### src/rtl/jtag_bscan_tap.sv
// JTAG test-access block: 1149.1 TAP controller, instruction register, bypass/IDCODE/USERCODE
// data registers and an N_IO-pin boundary-scan register with a registered update stage.
//
// state  | meaning
// TLR    | test-logic-reset, instruction forced to IDCODE
// RTI    | run-test/idle
// SEL_*  | select DR / IR scan column
// CAP_*  | parallel load of the selected shift register
// SH_*   | serial shift, TDO driven
// EX*/PAU| exit / pause, shift registers hold
// UPD_*  | transfer shift register to its update stage
module jtag_bscan_tap #(
  parameter int          IR_WIDTH     = 4,
  parameter int          N_IO         = 4,
  parameter logic [31:0] IDCODE_VAL   = 32'h1000_0001,
  parameter logic [31:0] USERCODE_VAL = 32'h0000_0000
) (
  input  logic                TCK,
  input  logic                TRST,
  input  logic                TMS,
  input  logic                TDI,
  output logic                TDO,
  output logic                TDO_EN,
  input  logic [N_IO-1:0]     PAD_IN,
  input  logic [N_IO-1:0]     CORE_OUT,
  output logic [N_IO-1:0]     PAD_OUT,
  output logic                PAD_OE,
  output logic [N_IO-1:0]     CORE_IN,
  output logic [IR_WIDTH-1:0] IR_ACTIVE,
  output logic [3:0]          TAP_STATE
);

  typedef enum logic [3:0] {
    TLR    = 4'd0,  RTI    = 4'd1,  SEL_DR = 4'd2,  CAP_DR = 4'd3,
    SH_DR  = 4'd4,  EX1_DR = 4'd5,  PAU_DR = 4'd6,  EX2_DR = 4'd7,
    UPD_DR = 4'd8,  SEL_IR = 4'd9,  CAP_IR = 4'd10, SH_IR  = 4'd11,
    EX1_IR = 4'd12, PAU_IR = 4'd13, EX2_IR = 4'd14, UPD_IR = 4'd15
  } tap_state_e;

  localparam int BSR_LEN = 2 * N_IO;

  localparam logic [IR_WIDTH-1:0] OP_SAMPLE   = IR_WIDTH'(1);
  localparam logic [IR_WIDTH-1:0] OP_EXTEST   = IR_WIDTH'(2);
  localparam logic [IR_WIDTH-1:0] OP_INTEST   = IR_WIDTH'(3);
  localparam logic [IR_WIDTH-1:0] OP_CLAMP    = IR_WIDTH'(5);
  localparam logic [IR_WIDTH-1:0] OP_IDCODE   = IR_WIDTH'(7);
  localparam logic [IR_WIDTH-1:0] OP_USERCODE = IR_WIDTH'(8);
  localparam logic [IR_WIDTH-1:0] OP_HIGHZ    = IR_WIDTH'(9);
  localparam logic [IR_WIDTH-1:0] IR_CAPTURE  = IR_WIDTH'(2'b01);

  tap_state_e          state_q, state_d;
  logic [IR_WIDTH-1:0] ir_shift_q, ir_shift_d;
  logic [IR_WIDTH-1:0] ir_active_q, ir_active_d;
  logic                bypass_q, bypass_d;
  logic [31:0]         id_q, id_d;
  logic [BSR_LEN-1:0]  bsr_shift_q, bsr_shift_d;
  logic [BSR_LEN-1:0]  bsr_upd_q, bsr_upd_d;

  logic sel_bsr, sel_id;

  // Anything outside the BSR and id opcodes falls back to the bypass bit.
  assign sel_bsr = (ir_active_q == OP_SAMPLE) || (ir_active_q == OP_EXTEST) ||
                   (ir_active_q == OP_INTEST);
  assign sel_id  = (ir_active_q == OP_IDCODE) || (ir_active_q == OP_USERCODE);

  always_comb begin
    state_d = state_q;
    case (state_q)
      TLR:     state_d = TMS ? TLR    : RTI;
      RTI:     state_d = TMS ? SEL_DR : RTI;
      SEL_DR:  state_d = TMS ? SEL_IR : CAP_DR;
      CAP_DR:  state_d = TMS ? EX1_DR : SH_DR;
      SH_DR:   state_d = TMS ? EX1_DR : SH_DR;
      EX1_DR:  state_d = TMS ? UPD_DR : PAU_DR;
      PAU_DR:  state_d = TMS ? EX2_DR : PAU_DR;
      EX2_DR:  state_d = TMS ? UPD_DR : SH_DR;
      UPD_DR:  state_d = TMS ? SEL_DR : RTI;
      SEL_IR:  state_d = TMS ? TLR    : CAP_IR;
      CAP_IR:  state_d = TMS ? EX1_IR : SH_IR;
      SH_IR:   state_d = TMS ? EX1_IR : SH_IR;
      EX1_IR:  state_d = TMS ? UPD_IR : PAU_IR;
      PAU_IR:  state_d = TMS ? EX2_IR : PAU_IR;
      EX2_IR:  state_d = TMS ? UPD_IR : SH_IR;
      UPD_IR:  state_d = TMS ? SEL_DR : RTI;
      default: state_d = TLR;
    endcase
  end

  always_comb begin
    ir_shift_d  = ir_shift_q;
    ir_active_d = ir_active_q;
    bypass_d    = bypass_q;
    id_d        = id_q;
    bsr_shift_d = bsr_shift_q;
    bsr_upd_d   = bsr_upd_q;
    case (state_q)
      CAP_IR: ir_shift_d = IR_CAPTURE;
      SH_IR:  ir_shift_d = {TDI, ir_shift_q[IR_WIDTH-1:1]};
      UPD_IR: ir_active_d = ir_shift_q;
      CAP_DR: begin
        if (sel_bsr)     bsr_shift_d = {CORE_OUT, PAD_IN};
        else if (sel_id) id_d = (ir_active_q == OP_USERCODE) ? USERCODE_VAL : IDCODE_VAL;
        else             bypass_d = 1'b0;
      end
      SH_DR: begin
        if (sel_bsr)     bsr_shift_d = {TDI, bsr_shift_q[BSR_LEN-1:1]};
        else if (sel_id) id_d = {TDI, id_q[31:1]};
        else             bypass_d = TDI;
      end
      UPD_DR: if (sel_bsr) bsr_upd_d = bsr_shift_q;
      default: ;
    endcase
    // Entering TLR by TMS alone must leave IDCODE active, same as a hard reset.
    if (state_d == TLR) ir_active_d = OP_IDCODE;
  end

  always_ff @(posedge TCK) begin
    if (TRST) begin
      state_q     <= TLR;
      ir_shift_q  <= '0;
      ir_active_q <= OP_IDCODE;
      bypass_q    <= 1'b0;
      id_q        <= '0;
      bsr_shift_q <= '0;
      bsr_upd_q   <= '0;
    end else begin
      state_q     <= state_d;
      ir_shift_q  <= ir_shift_d;
      ir_active_q <= ir_active_d;
      bypass_q    <= bypass_d;
      id_q        <= id_d;
      bsr_shift_q <= bsr_shift_d;
      bsr_upd_q   <= bsr_upd_d;
    end
  end

  always_comb begin
    TDO    = 1'b0;
    TDO_EN = 1'b0;
    if (state_q == SH_IR) begin
      TDO    = ir_shift_q[0];
      TDO_EN = 1'b1;
    end else if (state_q == SH_DR) begin
      TDO_EN = 1'b1;
      if (sel_bsr)     TDO = bsr_shift_q[0];
      else if (sel_id) TDO = id_q[0];
      else             TDO = bypass_q;
    end
  end

  assign PAD_OUT   = ((ir_active_q == OP_EXTEST) || (ir_active_q == OP_CLAMP)) ?
                     bsr_upd_q[BSR_LEN-1:N_IO] : CORE_OUT;
  assign CORE_IN   = (ir_active_q == OP_INTEST) ? bsr_upd_q[N_IO-1:0] : PAD_IN;
  assign PAD_OE    = (ir_active_q != OP_HIGHZ);
  assign IR_ACTIVE = ir_active_q;
  assign TAP_STATE = state_q;

endmodule

### config.mk
export PLATFORM = ihp-sg13g2
export DESIGN_NAME = jtag_bscan_tap
export DESIGN_NICKNAME = d
export VERILOG_FILES = /design/src/rtl/jtag_bscan_tap.sv
export SDC_FILE = /design/constraint.sdc
export NUM_CORES = 1
export LEC_CHECK = 0
export ABC_AREA = 1
export BUFFER_PORTS_ARGS = -buffer_cell sg13g2_buf_2
export CELL_PAD_IN_SITES_DETAIL_PLACEMENT = 1
export CELL_PAD_IN_SITES_GLOBAL_PLACEMENT = 2
export CORE_UTILIZATION = 35
export CTS_CLUSTER_DIAMETER = 30
export DETAILED_ROUTE_END_ITERATION = 7
export PLACE_DENSITY = 0.88
export SYNTH_ARGS = -nofsm -noshare
export SYNTH_HDL_FRONTEND = slang
export SYNTH_SLANG_ARGS = --single-unit
### constraint.sdc
create_clock -name TCK -period 1.1 [get_ports TCK]
set_input_delay 0.22 -clock TCK [delete_from_list [all_inputs] [get_ports TCK]]
set_output_delay 0.22 -clock TCK [all_outputs]
set_load 0.01 [all_outputs]
==> impl_metrics.csv <==
group,metric,value,unit
outcome,outcome,"finished, violations left",
outcome,failed_checks,"max-fanout violations, negative setup slack",
timing,hold_viol_final,0,
power,power_frac_clock,27.6,%
power,ir_drop,10720,µV
global_route,grt_pass1_vias,3062,
setup_path,crit_required,0.88,ns
clock_tree,clock_path_buffers,2,
final_layout,antenna_cells,0,
power,p_sw_share,23.25,%
place,port_buffers,30,
place,gp_congestion,0.4654,
timing,setup_viol,68,
logic_synthesis,yosysWarnings,1,
timing,finalCritPeriodShare,140.6,%
setup_path,critPathKind,"register to output pin",
floorplanning,dieArea,0.02553,mm²
final_layout,post-route-util,53.39,%
logic_synthesis,synth.distinct_cells,23,
flow_run,drv_cap,0,
routing,drt_wl_total,14070,µm
global_route,antenna_found_initial,0,
final_layout,fin_cells,566,
global_route,grt-ovfl-total,0,
logic_synthesis,syn_area,0.005449,mm²
timing,rsz0062_at_grt,"true",
clock_tree,clkLatencyLatePin,0.33,ns
power,leakagePower,428.5,nW
timing,maxSlewViolCount,0,
power,powerDensity,790.6,mW/mm²
clock_tree,cts_tree,"done",
global_route,grt_start_max_net_pins,17,
place,dp_cells,507,
setup_path,arrival,1.33,ns
setup_path,crit_buf_inv,4,
routing,drcViolationCount,0,
logic_synthesis,avgSynthCellArea,15.66,µm²
global_route,grt_pass1_wl,19070,µm
logic_synthesis,ys_seq_area_share,54.86,%
place,dp_hpwl,8637,µm
clock_tree,cts_buffers,17,
timing,hold_ws,0.08970,ns
power,p_switching,1.476,mW
power,total_power,6.348,mW
hold_path,hp-class,"input port to register",
final_layout,final_net_count,577,
floorplanning,core_area,0.01504,mm²
setup_path,path_max_fanout,3,
timing,worst_pin_slew,0.2251,ns
floorplanning,num_rows,32,
setup_path,critPathMaxStageDelay,0.20,ns
timing,slew_headroom,91.02,%
clock_tree,cts-hold-fix-buffers,0,
setup_path,path_delay_family,"buffers and inverters",
timing,post-route-min-period,1.547,ns
final_layout,drive_gt1_share,30.92,%
clock_tree,cts_sinks,61,
setup_path,endpoint_kind,"output pin",
floorplanning,boundaryPins,31,
clock_tree,clk_pin_slew,0.04,ns
power,p_seq_share,49.1,%
timing,clock_skew,0.006713,ns
global_route,grt_usage,6.476,%
logic_synthesis,synth.area.top_cells,"dfrbpq_1 55%, nor2_1 7.3%, a21oi_1 7.2%",
setup_path,critPathSlowestCell,"dfrbpq_2",
power,p_int,4.872,mW
routing,via_per_inst,5.620,
routing,route.vias.total,3181,
clock_tree,clockRootBuffer,"buf_4",
timing,drv_fanout,1,
setup_path,crit_chain,"inv_4, nand4_1, o21ai_1, buf_2, inv_2, nor2_2, nor3_2, a21oi_2, o21ai_1, buf_2",
routing,wl_per_cell,24.86,µm
routing,ant_nets,0,
final_layout,syn2layout_area_growth,47.35,%
logic_synthesis,synth-seq-cells,61,
clock_tree,cts_max_level,4,
logic_synthesis,synth.top_cell.area_share,54.86,%
setup_path,crit_path_start_kind,"register",
timing,finalWorstSetupSlack,-0.4470,ns
power,p_comb_share,23.3,%
logic_synthesis,synth_cells,348,
floorplanning,initial_core_util,36.23,%
routing,drt_iter0_markers,193,
floorplanning,n_tap_cell,0,
floorplanning,die_h,159.8,µm
timing,fmax,646.4,MHz
logic_synthesis,synth_largest_area_cell,"dfrbpq_1",
routing,drtPass1Iterations,4,
floorplanning,die_w,159.8,µm
## synth_stat cells (all sizes together)
library cell  count
nand2b            5
dfrbpq           61
nand2            38
o21ai            28
nor2             61
a22oi            31
inv              31
nor2b             9
nor3              7
nand4             2
a21oi            43
and2              1
buf              18
tiehi             1
nand3            11
a221oi            1
## cell usage in the layout, fill, tap and decap left out, drive strengths merged, types with 2 or more instances in the layout
cell	instances
buf	173
tiehi	61
dfrbpq	61
nor2	61
a21oi	43
nand2	38
inv	34
a22oi	31
o21ai	28
nand3	11
nor2b	9
nor3	7
nand2b	5
nand4	2
## metrics by stage
| step | instance area, µm² | TNS [ns] | setup WS, ns |
|---|---|---|---|
| after detailed placement | 6782 | -5.531 | -0.1570 |
| after floorplan | 5884 | 0 | 0.003391 |
| after CTS | 7417 | -6.826 | -0.4066 |
| after global routing | 8029 | -16.43 | -0.5553 |
| final | 8029 | -10.40 | -0.4470 |
| after global placement | 6782 | -2.597 | -0.1224 |
## repair_timing
item                                    CTS  global route
pin swaps                                 7            36
setup buffers                            27            37
gates resized for setup                  23            88
endpoints found under the setup margin   66            69
## power groups by stage
stage          Sequential [mW]  Combinational (mW)  Clock [mW]
2_1_floorplan             3.14               0.539           0
4_1_cts                   3.11                1.06        1.78
6_report                  3.11                1.48        1.75
3_5_place_dp              3.14                1.01           0
3_3_place_gp              3.14               0.986           0
5_1_grt                   3.12                1.60        1.88
## worst paths after layout
kind	endpoint	slack (ns)	depth (start not counted)	from
min reg2reg	bsr_upd_q[2]$_SDFFE_PP0P_	0.30	2	bsr_upd_q[2]$_SDFFE_PP0P_
min	id_q[12]$_SDFFE_PP0P_	0.09	2	TRST
max reg2reg	IR_ACTIVE[2]$_SDFFE_PP1P_	-0.21	11	TAP_STATE[0]$_SDFF_PP0_
max	TDO	-0.45	10	IR_ACTIVE[2]$_SDFFE_PP1P_
## logic make-up after synthesis
kind of cell           after synthesis  synth area share (%)
DFF                                 61                 54.86
AOI/OAI and AO/OA                  103                 18.26
other                                1                0.1332
and+or+nand+nor                    134                 19.82
buffers and inverters               49                 6.928
## layout make-up
class,count,area [µm²]
clock inverter,3,16.33
fill,1049,7009
sequential,61,3001
clock buffer,17,391.9
inverter,31,206.8
tie,61,442.7
multi-input combinational,237,2277
timing repair buffer,156,1693
## state kept, by name, indices dropped and copies added (netlist names)
name,count
IR_ACTIVE,4
TAP_STATE,4
bsr_shift_q,8
bsr_upd_q,8
bypass_q,1
id_q,32
ir_shift_q,4
## per-layer routing
| metal | global-route usage, % | routed length (µm) |
|---|---|---|
| Metal5 | 0 | 0 |
| Metal4 | 0 | 575 |
| Metal3 | 9.342 | 5438 |
| Metal2 | 17.58 | 8055 |
(Power assumes the default switching activity.)
